===== src/rtl/cpu_ctrl_pkg.sv =====
// Shared constants for the multicycle CPU control path.
// The state encodings and opcode values are common to the next-state
// function and to ctrl_state_reg / ctrl_decode, so they live here once.
package cpu_ctrl_pkg;

    // Control states (3-bit encoding fixed by the next-state function)
    typedef enum logic [2:0] {
        ST_IF   = 3'b000,
        ST_ID   = 3'b001,
        ST_AEXE = 3'b110,
        ST_BEXE = 3'b101,
        ST_CEXE = 3'b010,
        ST_MEM  = 3'b011,
        ST_AWB  = 3'b111,
        ST_CWB  = 3'b100
    } ctrl_state_e;

    // Opcodes (IR[31:26]) that the control path cares about
    localparam logic [5:0] OP_LW   = 6'b110001;
    localparam logic [5:0] OP_SW   = 6'b110000;
    localparam logic [5:0] OP_BEQ  = 6'b110100;
    localparam logic [5:0] OP_J    = 6'b111000;
    localparam logic [5:0] OP_JR   = 6'b111001;
    localparam logic [5:0] OP_JAL  = 6'b111010;
    localparam logic [5:0] OP_HALT = 6'b111111;

    // PC source selector values
    localparam logic [1:0] PCSRC_SEQ    = 2'b00;
    localparam logic [1:0] PCSRC_BRANCH = 2'b01;
    localparam logic [1:0] PCSRC_JR     = 2'b10;
    localparam logic [1:0] PCSRC_JUMP   = 2'b11;

    // Jump-class instructions (opcode[5:3]==111) finish in ID
    function automatic logic is_jump_class(input logic [5:0] op);
        return (op[5:3] == 3'b111);
    endfunction

endpackage


===== src/rtl/ctrl_decode.sv =====
// Purely combinational strobe decode for the multicycle control path.
// Ports:
//   i_state        current registered control state
//   i_opcode       IR[31:26]
//   i_zero         ALU zero flag (meaningful in bEXE)
//   o_pc_wre       PC write enable (last state of each instruction)
//   o_ir_wre       IR write enable
//   o_m_rd/o_m_wr  data memory read / write
//   o_reg_wre      register file write enable
//   o_pc_src       PC source select
//   o_wr_reg_d_src 1 = memory data to register file
//   o_halt_dec     halt opcode seen in ID
// Outputs are ungated; stall/halt/reset gating happens in the top level.
module ctrl_decode
    import cpu_ctrl_pkg::*;
#(
    parameter logic [5:0] HALT_OP = 6'b111111
) (
    input  logic [2:0] i_state,
    input  logic [5:0] i_opcode,
    input  logic       i_zero,
    output logic       o_pc_wre,
    output logic       o_ir_wre,
    output logic       o_m_rd,
    output logic       o_m_wr,
    output logic       o_reg_wre,
    output logic [1:0] o_pc_src,
    output logic       o_wr_reg_d_src,
    output logic       o_halt_dec
);

    // Decode state + opcode into raw strobes; unknown states give all zeros
    always_comb begin
        o_pc_wre       = 1'b0;
        o_ir_wre       = 1'b0;
        o_m_rd         = 1'b0;
        o_m_wr         = 1'b0;
        o_reg_wre      = 1'b0;
        o_pc_src       = PCSRC_SEQ;
        o_wr_reg_d_src = 1'b0;
        o_halt_dec     = 1'b0;
        case (i_state)
            ST_IF: begin
                o_ir_wre = 1'b1;
            end
            ST_ID: begin
                // Jumps complete here; halt does not write the PC
                o_pc_wre   = is_jump_class(i_opcode) && (i_opcode != HALT_OP);
                o_reg_wre  = (i_opcode == OP_JAL);
                o_halt_dec = (i_opcode == HALT_OP);
                if (i_opcode == OP_JR) begin
                    o_pc_src = PCSRC_JR;
                end else if ((i_opcode == OP_J) || (i_opcode == OP_JAL)) begin
                    o_pc_src = PCSRC_JUMP;
                end else begin
                    o_pc_src = PCSRC_SEQ;
                end
            end
            ST_BEXE: begin
                o_pc_wre = 1'b1;
                if (i_zero) begin
                    o_pc_src = PCSRC_BRANCH;
                end else begin
                    o_pc_src = PCSRC_SEQ;
                end
            end
            ST_MEM: begin
                o_m_rd = (i_opcode == OP_LW);
                o_m_wr = (i_opcode == OP_SW);
                // lw continues to cWB; every other memory op ends here
                o_pc_wre = (i_opcode != OP_LW);
            end
            ST_AWB: begin
                o_reg_wre = 1'b1;
                o_pc_wre  = 1'b1;
            end
            ST_CWB: begin
                o_reg_wre      = 1'b1;
                o_pc_wre       = 1'b1;
                o_wr_reg_d_src = 1'b1;
            end
            ST_AEXE, ST_CEXE: begin
                o_pc_src = PCSRC_SEQ;
            end
            default: begin
                o_pc_src = PCSRC_SEQ;
            end
        endcase
    end

endmodule


===== src/rtl/ctrl_state_reg.sv =====
// Control state register of the multicycle CPU.
// Registers next_state from the next-state function, feeds it back as
// i_state, gates the decoded strobes with stall/halt/reset, keeps a
// sticky halt flag and a retired-instruction counter.
// Ports:
//   CLK, Reset (sync, active-low)
//   next_state, opcode, zero, stall     inputs from datapath / next-state fn
//   i_state                             registered state
//   PCWre, IRWre, mRD, mWR, RegWre      gated strobes
//   PCSrc, WrRegDSrc                    selectors (zeroed during reset)
//   halted, retired                     status
module ctrl_state_reg
    import cpu_ctrl_pkg::*;
#(
    parameter int         CNT_W   = 32,
    parameter logic [5:0] HALT_OP = 6'b111111
) (
    input  logic             CLK,
    input  logic             Reset,
    input  logic [2:0]       next_state,
    input  logic [5:0]       opcode,
    input  logic             zero,
    input  logic             stall,
    output logic [2:0]       i_state,
    output logic             PCWre,
    output logic             IRWre,
    output logic             mRD,
    output logic             mWR,
    output logic             RegWre,
    output logic [1:0]       PCSrc,
    output logic             WrRegDSrc,
    output logic             halted,
    output logic [CNT_W-1:0] retired
);

    logic [2:0]       r_state;
    logic             r_halted;
    logic [CNT_W-1:0] r_retired;

    logic             w_pc_wre;
    logic             w_ir_wre;
    logic             w_m_rd;
    logic             w_m_wr;
    logic             w_reg_wre;
    logic [1:0]       w_pc_src;
    logic             w_wr_reg_d_src;
    logic             w_halt_dec;
    logic             w_freeze;
    logic             w_active;

    ctrl_decode #(
        .HALT_OP (HALT_OP)
    ) u_decode (
        .i_state        (r_state),
        .i_opcode       (opcode),
        .i_zero         (zero),
        .o_pc_wre       (w_pc_wre),
        .o_ir_wre       (w_ir_wre),
        .o_m_rd         (w_m_rd),
        .o_m_wr         (w_m_wr),
        .o_reg_wre      (w_reg_wre),
        .o_pc_src       (w_pc_src),
        .o_wr_reg_d_src (w_wr_reg_d_src),
        .o_halt_dec     (w_halt_dec)
    );

    // Reset abandons the current instruction, so it also kills strobes
    assign w_freeze = stall | r_halted;
    assign w_active = Reset & ~w_freeze;

    assign PCWre     = w_active & w_pc_wre;
    assign IRWre     = w_active & w_ir_wre;
    assign mRD       = w_active & w_m_rd;
    assign mWR       = w_active & w_m_wr;
    assign RegWre    = w_active & w_reg_wre;
    assign PCSrc     = Reset ? w_pc_src : PCSRC_SEQ;
    assign WrRegDSrc = Reset & w_wr_reg_d_src;

    assign i_state = r_state;
    assign halted  = r_halted;
    assign retired = r_retired;

    // State register, sticky halt flag and retired-instruction counter
    always_ff @(posedge CLK) begin
        if (!Reset) begin
            r_state   <= ST_IF;
            r_halted  <= 1'b0;
            r_retired <= {CNT_W{1'b0}};
        end else begin
            // A halt in ID keeps the core parked in ID rather than IF
            if (!w_freeze && !w_halt_dec) begin
                r_state <= next_state;
            end else begin
                r_state <= r_state;
            end
            if (w_active && w_halt_dec) begin
                r_halted <= 1'b1;
            end else begin
                r_halted <= r_halted;
            end
            if (PCWre) begin
                r_retired <= r_retired + {{(CNT_W-1){1'b0}}, 1'b1};
            end else begin
                r_retired <= r_retired;
            end
        end
    end

endmodule


===== config.mk =====
export PLATFORM = asap7
export DESIGN_NAME = ctrl_state_reg
export DESIGN_NICKNAME = d
export VERILOG_FILES = /design/src/rtl/cpu_ctrl_pkg.sv /design/src/rtl/ctrl_decode.sv /design/src/rtl/ctrl_state_reg.sv
export SDC_FILE = /design/constraint.sdc
export NUM_CORES = 1
export LEC_CHECK = 0
export BUFFER_PORTS_ARGS = -buffer_cell BUFx2_ASAP7_75t_R
export CORE_MARGIN = 3
export CORE_UTILIZATION = 60
export CORNER = TC
export CTS_CLUSTER_SIZE = 14
export DETAILED_ROUTE_END_ITERATION = 16
export GPL_ROUTABILITY_DRIVEN = 1
export HOLD_SLACK_MARGIN = 8.0
export PLACE_DENSITY = 0.87
export SLEW_MARGIN = 30
export SYNTH_ARGS = -nofsm -noshare
export SYNTH_HDL_FRONTEND = slang
export SYNTH_SLANG_ARGS = --single-unit
export TNS_END_PERCENT = 10

===== constraint.sdc =====
# times in ps, capacitances in fF
create_clock -name CLK -period 845 [get_ports CLK]
set_clock_uncertainty 5 [all_clocks]
set_input_delay 0 -clock CLK [delete_from_list [all_inputs] [get_ports CLK]]
set_output_delay 0 -clock CLK [all_outputs]
set_load 1 [all_outputs]

* After elaboration in Yosys (flattened, before gate mapping) *
Cells that the tools add are included.

storage, ports and cells
  flip-flop bits (word level) = 36
  input bits = 13
  output and inout port bits = 44
  logic and storage cells = 48

operators by class
  $add $sub $neg = 1
  equality and inequality tests = 14
  mux-type cells = 12
  bitwise operators = 9
  reductions and logical operators = 9

operators by type and width
  operator               count
  $eq 6x6->1 const B     6
  $add 32x1->32 const B  1
  $eq 3x3->1 const B     4
  $ne 6x6->1 const B     2
  $and 1x1->1            7
  $mux 1                 6
  $mux 2                 3
  $pmux 2 s2             1
  $eq 3x1->1 const B     1
  $eq 3x2->1 const B     1
  $logic_and 1x1->1      3
  $logic_not 3->1        1
  $pmux 1 s3             1
  $reduce_or 3->1        1
  $logic_not 1->1        2
  $pmux 1 s2             1
  $reduce_or 2->1        1
  $logic_or 1x1->1       1
  $not 1->1              1
  $or 1x1->1             1

* Depth between registers and ports, before layout *
Gate-level depths: netlist of the first run.

  word-level depth = 6
  gate-level depth with buffers = 8
  mapped depth without buffers = 6

* By module *
From an unflattened synthesis of the first run, not the netlist that was laid out.

second synthesis, totals
  cells, all modules = 259
  area total of the unflattened synthesis = 30.822 um2

modules (own cells, without submodules)
  module          times used  cells each  area each (um2)  seq. area each (um2)
  ctrl_state_reg  1           229         28.227           10.498
  ctrl_decode     1           30          2.595            0.000

* Worst setup path before layout of the first run *
OpenSTA, ideal clock, no wires.

  path type = flip-flop to flip-flop
  start = reg r_retired[2], in the netlist retired[2]
  end = reg r_retired[31], in the netlist retired[31]
  library setup time = 5.1 ps
  arrival time = 301.6 ps
  data required time = 834.9 ps
  slack = 533.3 ps
  cell stages (with the launch flop) = 8
  path buffers = 2
  clock period less this slack = 311.7 ps
  cells stage by stage = DFFHQNx1 OR5x1 BUFx6f OR3x1 BUFx6f OR5x1 OR4x1 AND3x2

on the way
  cells in the longest elaborated chain, start to end = 1

ends and longest elaborated chain
  what                      RTL line               RTL
  start: declaration        ctrl_state_reg.sv:38   logic [CNT_W-1:0] r_retired;
  start signal: assignment  ctrl_state_reg.sv:88   r_retired <= {CNT_W{1'b0}};
  start signal: assignment  ctrl_state_reg.sv:102  r_retired <= r_retired + {{(CNT_W-1){1'b0}}, 1'b1};
  start signal: assignment  ctrl_state_reg.sv:104  r_retired <= r_retired;
  $add 32x1->32             ctrl_state_reg.sv:102

No other way between the ends.
A chain may end at the register's enable or synchronous reset.

* Final worst setup path of the first run *
  start = reg r_state[1], in the netlist i_state[1]
  end = out PCWre

on the way
  cells in the longest elaborated chain, start to end = 4
  elaborated cells on any way between the ends = 8
  those cells by class = 5 x eq/ne; 1 x mux; 1 x bitwise; 1 x reduce/logical

ends and longest elaborated chain
  what                              RTL line              RTL
  start: declaration                ctrl_state_reg.sv:36  logic [2:0] r_state;
  start signal: assignment          ctrl_state_reg.sv:92  r_state <= next_state;
  start signal: assignment          ctrl_state_reg.sv:94  r_state <= r_state;
  $eq 3x3->1                        ctrl_decode.sv:42     case (i_state)
  $reduce_or 3->1 (no source line)  --
  $pmux 1 s3 (*)                    ctrl_decode.sv:42
  $and 1x1->1 (*)                   ctrl_state_reg.sv:71  assign PCWre = w_active & w_pc_wre;
  end: declaration                  ctrl_state_reg.sv:25  output logic PCWre,

Every way passes the cells marked *; elsewhere a longest branch is shown, timed or not.

==> results.toml, run 1 <==
[clock_tree]
cts_hold_buffers = 13
h-tree-depth = 2
cts_inserted_buffers = 5
cts_setup_buffers = 0
clkTransAtPathRegs_ps = 33
cts_sinks = 36
cts_root_buf = "BUFx2"
cts_tree = "done"
cts_buffer_depth = 2
post_cts_resized = 0
clkLatencyLatePin_ps = 52

[layout]
multiInputGateArea_um2 = 19.7
fillers = 281
syn2layout_area_growth_pct = 16.7
antenna_cells = 0
fin_cells = 393
ff_latch_area_um2 = 10.5
fin_nets = 353
fin_util_pct = 75.4
drive_gt1_share_pct = 38.1
design_area_um2 = 39.4

[global_routing]
grt_pass1_wl_um = 1300
m4_usage_pct = 3.12
use_m2_pct = 10.2
grt_max_degree = 42
grt_pass1_vias = 2622
grtUsageTotal_pct = 5.44
grt_overflow = 0
grt.busiest_layer = "M3"
grt_use_m3_pct = 11.2

[floorplan]
core_area_um2 = 52.3
die_w_um = 13.5
num_io_pins = 57
die_h_um = 13.5
rows = 26
start_util_pct = 64.6
fp.dieArea_um2 = 182

[pwr]
power_frac_comb_pct = 11.5
leakagePower_nw = 35.8
seqPwrFrac_pct = 57.9
power.density_mw_per_mm2 = 2250
switching_share_pct = 26.6
p_switching_mw = 0.0236
internal_power_mw = 0.0651
pwr-share-clk_pct = 30.6
ir_drop_uv = 763

[synthesis]
synth_cell_types = 35
synth_fp_nets = 294
yosysMostFrequentCell = "INVx1"
synth_top_cell_by_area = "DFFHQNx1"
synth_top_area_share_pct = 31.1
ys_ff_latch = 36
async_flop_share_pct = 0
ys_warn_count = 1
postSynthAreaPerCell_um2 = 0.120
syn_area_um2 = 33.8
seq_area_frac_synth_pct = 31.1
netlist_top_cells_area = "DFFHQNx1 (31%), OR3x1 (6.5%), INVx1 (5.4%)"
synth-main-ff-cell = "DFFHQNx1"
syn_inst = 281
synth_common_cells = "INVx1 (42), DFFHQNx1 (36), OR3x1 (25)"

[worst_hold_path]
hp-start = "Reset"
hold_depth = 3
hp-class = "input port to register"

[worst_setup_path]
crit_required_ps = 840
path_buf_inv = 2
cp-start-kind = "register"
r2r_cells = 6
critPathCaptureType = "output port"
crit_slowest_cell = "OA222x2"
crit_start = "i_state[1]"
r2r-start = "i_state[1]"
critPathMaxFanout = 41
crit_arrival_ps = 412
critPathKind = "register to output port"
cp_top_family = "compound AO/OA/AOI/OAI gates"
critPathMaxStageDelay_ps = 97
crit_chain = "OR2x2, OR5x1, OA222x2, INVx3, BUFx2"
critical_path_depth = 5

[timing]
tns_ps = 0
rsz0062_at_grt = "false"
post-route-min-period_ps = 417
tightest_slew_ps = 188
drv_slew = 0
fmax_mhz = 2400
holdWs_ps = 16.8
maxSlewHeadroom_pct = 41.3
setup_viol = 0
hold_viol_final = 0
post-route-period-util_pct = 49.3

[detailed_routing]
wirelength_um = 821
drc = 0
drt_iter0_drc = 93
vias = 2860
firstDrtPassIters = 4
wire_per_inst_um = 2.09
routed_via_density = 7.28
ant_nets = 0

[place]
placed_area_um2 = 37.9
dpl.hpwl_um = 637
port_buffers = 56
placed_cells = 372
gp_congestion = 0.558

[status]
status = "complete, no violations"

[run]
cap_violations = 0
power by group through the flow:
| stage | registers, mW | logic, mW | clock network, mW |
|---|---|---|---|
| final | 0.0514 | 0.0102 | 0.0271 |
| after global routing | 0.0514 | 0.0108 | 0.0289 |
| after CTS | 0.0513 | 0.0101 | 0.0275 |
| after detailed placement | 0.0536 | 0.00921 | 0 |
| after global placement | 0.0536 | 0.00912 | 0 |
| after floorplan | 0.0530 | 0.00769 | 0 |
metrics by stage:
stage	setup WS (ps)	power, mW
floorplan	533	0.0607
global placement	423	0.0627
global route	415	0.0910
CTS	432	0.0890
detailed placement	417	0.0628
finish	428	0.0887
layout make-up:
type / count / share of cell area [%]
flip-flops and latches: 36 / 26.6
inverters: 45 / 5.18
well taps: 52 / 3.84
clock buffers: 8 / 1.59
multi-input cells: 183 / 50.0
repair buffers: 69 / 12.8
flip-flops by register name, summed over array words and instances, names as in the netlist:
signal and count:
i_state 3, halted 1, retired 32
logic make-up (layout without fill, tap and decap cells):
| family | count (synthesis) | in the layout | share of synthesized area (%) |
|---|---|---|---|
| xor+xnor | 2 | 2 | 0.950 |
| flops | 36 | 36 | 31.1 |
| compound gates | 65 | 65 | 23.5 |
| buf+inv | 62 | 122 | 10.5 |
| simple gates | 116 | 116 | 34.0 |
per-layer routing:
| layer | vias up | share of wire [%] | routed length (um) |
|---|---|---|---|
| M7 | - | 0 | 0 |
| M6 | 0 | 0 | 0 |
| M5 | 0 | 5.8 | 48 |
| M4 | 44 | 12 | 101 |
| M3 | 201 | 50 | 408 |
| M2 | 1491 | 32 | 262 |
| M1 | 1124 | - | - |
worst reg2reg max path, delay by kind of cell (launching register included):
family | cells | stage delay, ps
buffers and inverters | 1 | 50
AO/OA/AOI/OAI | 2 | 118
flip-flops | 1 | 93
AND/OR/NAND/NOR | 3 | 121
placed cells by master, fill, tap and decap left out, drive strengths merged:
master,count
OR3,28
AO221,1
NAND3,2
AND2,6
AND4,8
AND3,14
AOI211,1
INV,45
AOI21,8
DFFHQN,36
OA222,1
AND5,6
BUF,77
OAI21,13
OR5,9
AOI221,1
AO31,1
OR4,14
NOR3,5
NOR2,10
OA31,5
AO32,1
OR2,7
NAND2,7
OA211,7
OA21,17
XNOR2,2
AO21,9
path summary, 6_finish.rpt:
kind | endpoint | slack, ps
worst max-delay path | PCWre | 428
worst min-delay path | retired[11] | 17
worst max register to register | retired[9] | 448
worst min register to register | retired[7] | 52
Power figures use the tool's default switching activity.
==> inputs of run 2 (changes only) <==
Settings changed: CORE_UTILIZATION 60 to 55, PLACE_DENSITY 0.87 to 0.81.
Clock period 845 ps to 438 ps, I/O delays scaled along.
==> results.toml, run 2 (same netlist as run 1, synthesis figures left out) <==
[floorplan]
fp.dieArea_um2 = 191
rows = 28
core_area_um2 = 58.8
start_util_pct = 57.5
die_w_um = 13.8
die_h_um = 13.8
num_io_pins = 57

[detailed_routing]
drc = 0
routed_via_density = 7.20
drt_iter0_drc = 106
ant_nets = 0
wire_per_inst_um = 2.06
m3_length_um = 416
vias = 2894
firstDrtPassIters = 4
drt-m2-wl_um = 268
wirelength_um = 827
route.m4.wl_um = 103

[timing]
hold_viol_final = 0
setup_viol = 0
rsz0062_at_grt = "false"
tns_ps = 0
fmax_mhz = 2690
post-route-min-period_ps = 371
post-route-period-util_pct = 84.8
maxSlewHeadroom_pct = 62.8
drv_slew = 0
tightest_slew_ps = 119
worst_slack_ps = 66.6
holdWs_ps = 13.8

[layout]
mostFrequentLayoutCells = "BUFx2 (75), INVx1 (42), DFFHQNx1 (36)"
fin_nets = 358
fin_cells = 402
fillers = 328
mostFrequentLayoutCell = "BUFx2"
syn2layout_area_growth_pct = 19.7
drive_gt1_share_pct = 39.0
largest_register_ffs = 32
antenna_cells = 0

[worst_setup_path]
critPathKind = "register to output port"
crit_arrival_ps = 366
crit_required_ps = 433
critPathCaptureType = "output port"
crit_start = "i_state[0]"
cp-start-kind = "register"
r2r-start = "i_state[0]"
critPathMaxFanout = 25

[pwr]
total_power_mw = 0.200
leakagePower_nw = 37.3
power.density_mw_per_mm2 = 4940
ir_drop_uv = 1560

[clock_tree]
cts_buffer_depth = 2
h-tree-depth = 2
clkTransAtPathRegs_ps = 38
cts_root_buf = "BUFx2"
cts_tree = "done"
cts_inserted_buffers = 5
post_cts_resized = 0
cts_setup_buffers = 0
cts_sinks = 36
clkLatencyLatePin_ps = 55
cts_hold_buffers = 14

[place]
pre_cts_slack_ps = 78.7
dpl.hpwl_um = 639
port_buffers = 56
placed_cells = 380
gp_congestion = 0.542

[status]
status = "complete, no violations"

[global_routing]
grtUsageTotal_pct = 5.05
grt_pass1_wl_um = 1280
grt_overflow = 0
grt_max_degree = 35
grt_pass1_vias = 2633

[worst_hold_path]
hp-start = "Reset"
hp-class = "input port to register"

[run]
cap_violations = 0
==> run 2: path summary, 6_finish.rpt <==
check	endpoint	slack, ps	cells after the start
setup / recovery	PCWre	67	5
setup reg to reg	retired[23]	78	6
hold / removal	retired[10]	14	4
hold reg to reg	retired[7]	51	1
==> run 2: metrics by stage <==
| stage | util [%] | cell area (um^2) |
|---|---|---|
| floorplan | - | 33.8 |
| global placement | 65.2 | 38.3 |
| detailed placement | 65.2 | 38.3 |
| CTS | 68.8 | 40.4 |
| global route | 68.8 | 40.4 |
| finish | 68.8 | 40.4 |
==> run 2: report_power, final <==
| part | switching [mW] | leakage [nW] | internal, mW | total (mW) |
|---|---|---|---|---|
| combinational | 0.0126 | 28.0 | 0.00879 | 0.0214 |
| clock | 0.0355 | 1.44 | 0.0447 | 0.0801 |
| sequential | 0.00119 | 7.90 | 0.0972 | 0.0984 |
| total | 0.0492 | 37.3 | 0.151 | 0.200 |
==> run 2: metal layers <==
layer	part of all wire (%)	vias to the layer above	track usage, %
M7	0	-	0
M6	0	2	0
M5	4.6	2	1.76
M4	12	53	2.96
M3	50	203	10.4
M2	32	1500	9.38
M1	-	1134	-
==> run 2: worst max-delay path: stages (launching register included) <==
cell	delay, ps
DFFHQNx1	86
OR2x2	34
OR5x1	46
OA222x2	75
INVx3	37
BUFx2	29
==> run 2: cell type report <==
cell class                 count  area [um^2]  share of cell area, %
multi-input combinational    183         19.7                   48.8
sequential                    36         10.5                   26.0
timing repair buffer          74         5.45                   13.5
inverter                      45         2.04                   5.05
tap                           56         1.63                   4.04
clock buffer                   7         1.01                   2.49
clock inverter                 1       0.0729                  0.180
==> inputs of run 3 (changes only) <==
Settings changed: ABC_AREA set to 1, CORE_UTILIZATION 55 to 57, PLACE_DENSITY 0.81 to 0.82.
Clock period 438 ps to 390 ps, I/O delays scaled along.
==> results.toml, run 3 <==
[layout]
syn2layout_area_growth_pct = 15.7
fin_cells = 507
drive_gt1_share_pct = 29.9
mostFrequentLayoutCell = "BUFx2"
fillers = 445
fin_nets = 457
multiInputGateArea_um2 = 28.4
largest_register_ffs = 32
antenna_cells = 0
mostFrequentLayoutCells = "BUFx2 (77), NAND2x1 (73), NOR2x1 (69)"
ff_latch_area_um2 = 10.5

[synthesis]
seq_area_frac_synth_pct = 24.6
synth_top_cell_by_area = "DFFHQNx1"
synth-main-ff-cell = "DFFHQNx1"
synth_cell_types = 29
netlist_top_cells_area = "DFFHQNx1 (25%), NAND2x1 (15%), NOR2x1 (14%)"
synth_top_area_share_pct = 24.6
yosysMostFrequentCell = "NAND2x1"
ys_warn_count = 1
syn_area_um2 = 42.6
syn_inst = 375
ys_ff_latch = 36
synth_common_cells = "NAND2x1 (73), NOR2x1 (69), INVx1 (45)"
synth_fp_nets = 388
async_flop_share_pct = 0
postSynthAreaPerCell_um2 = 0.114

[timing]
drv_slew = 0
tns_ps = 0
rsz0062_at_grt = "false"
fmax_mhz = 2840
worst_slack_ps = 37.7
hold_viol_final = 0
post-route-period-util_pct = 90.3
maxSlewHeadroom_pct = 70.1
tightest_slew_ps = 95.8
post-route-min-period_ps = 352
setup_viol = 0

[detailed_routing]
drc = 0
ant_nets = 0
wirelength_um = 936
firstDrtPassIters = 2
drt_iter0_drc = 15
wire_per_inst_um = 1.85
routed_via_density = 6.35
vias = 3218

[floorplan]
start_util_pct = 59.3
fp.dieArea_um2 = 214
rows = 31
core_area_um2 = 71.9
die_h_um = 14.6
die_w_um = 14.6
num_io_pins = 57

[global_routing]
grt_pass1_vias = 3127
grt_pass1_wl_um = 1500
grt_max_degree = 24
grtUsageTotal_pct = 5.33
grt_overflow = 0

[worst_setup_path]
critPathMaxFanout = 12
critPathKind = "register to output port"
critPathCaptureType = "output port"
crit_chain = "INVx4, NOR2x2, NAND2x2, NOR2x1, NAND2x1, AOI21x1, BUFx3, BUFx2"
cp-start-kind = "register"
rrSetupSlack_ps = 72
r2r_cells = 9
r2r-end = "retired[9]"
crit_required_ps = 385
critPathMaxStageDelay_ps = 77
crit_slowest_cell = "DFFHQNx1"
r2r-start = "i_state[1]"
crit_arrival_ps = 347

[pwr]
seqPwrFrac_pct = 54.5
pwr-share-clk_pct = 33.0
p_switching_mw = 0.0564
ir_drop_uv = 1210
power_frac_comb_pct = 12.5
switching_share_pct = 27.8
leakagePower_nw = 41.2
power.density_mw_per_mm2 = 4110
internal_power_mw = 0.146
total_power_mw = 0.203

[clock_tree]
cts_tree = "done"
cts_buffer_depth = 2
cts_root_buf = "BUFx2"
h-tree-depth = 2
post_cts_resized = 0
cts_sinks = 36
cts_inserted_buffers = 5
clkLatencyLatePin_ps = 54
clkTransAtPathRegs_ps = 37

[worst_hold_path]
hp-start = "Reset"
holdPathEnd = "retired[2]"
hp-class = "input port to register"
hold_depth = 5

[place]
pre_cts_slack_ps = 75.7
port_buffers = 56
placed_cells = 484
gp_congestion = 0.563
dpl.hpwl_um = 754

[run]
cap_violations = 0

[status]
status = "complete, no violations"
## run 3: what timing repair did
action	in CTS	in global routing
hold buffers	15	0
setup buffers	0	0
hold endpoints to repair	14	0
## run 3: layout make-up
cell class                 instances  share of cell area [%]
multi-input combinational        275                    57.5
sequential                        36                    21.3
timing repair buffer              76                    11.4
inverter                          50                    4.67
tap                               62                    3.67
clock buffer                       7                    1.30
clock inverter                     1                   0.148
## run 3: routing by layer
| metal | GRT usage (%) | vias to the layer above | wire length, um |
|---|---|---|---|
| M2 | 10.1 | 1730 | 330 |
| M5 | 1.71 | 0 | 41 |
| M6 | 0 | 0 | 0 |
| M7 | 0 | - | 0 |
| M3 | 11.4 | 131 | 476 |
| M1 | - | 1317 | - |
| M4 | 2.43 | 40 | 88 |
## run 3: how the worst max path moves through the flow
| stage | startpoint | endpoint | cells past startpoint |
|---|---|---|---|
| floorplan | i_state[1] | retired[9] | 9 |
| global placement | i_state[1] | retired[9] | 9 |
| detailed placement | i_state[1] | retired[9] | 9 |
| CTS | i_state[1] | PCWre | 8 |
| global route | i_state[1] | PCWre | 8 |
| finish | i_state[1] | PCWre | 8 |
## run 3: metrics by stage
step / hold slack [ps] / cell area [um^2] / util, %
after floorplan: 8.61 / 42.6 / -
after global placement: 47.2 / 47.5 / 66.1
after detailed placement: 48.5 / 47.5 / 66.1
after CTS: 15.5 / 49.3 / 68.6
after global routing: 14.9 / 49.3 / 68.6
final: 17.6 / 49.3 / 68.6
## run 3: power by group through the flow
stage / Combinational, mW / Clock, mW / Sequential (mW)
2_1_floorplan: 0.0177 / 0 / 0.115
3_3_place_gp: 0.0226 / 0 / 0.116
3_5_place_dp: 0.0228 / 0 / 0.116
4_1_cts: 0.0253 / 0.0665 / 0.111
5_1_grt: 0.0266 / 0.0703 / 0.111
6_report: 0.0254 / 0.0668 / 0.111
## run 3: critical path: cells and delay by family (launching register included)
family	cells	cell delay [ps]
flops	1	76
compound gates	1	47
simple gates	4	67
buf+inv	3	97
## run 3: logic make-up (layout without fill, tap and decap cells)
family | after synthesis | after routing | share of synthesized area (%)
simple gates | 196 | 196 | 45.3
compound gates | 73 | 73 | 19.1
buf+inv | 64 | 134 | 8.76
flops | 36 | 36 | 24.6
xor+xnor | 6 | 6 | 2.26
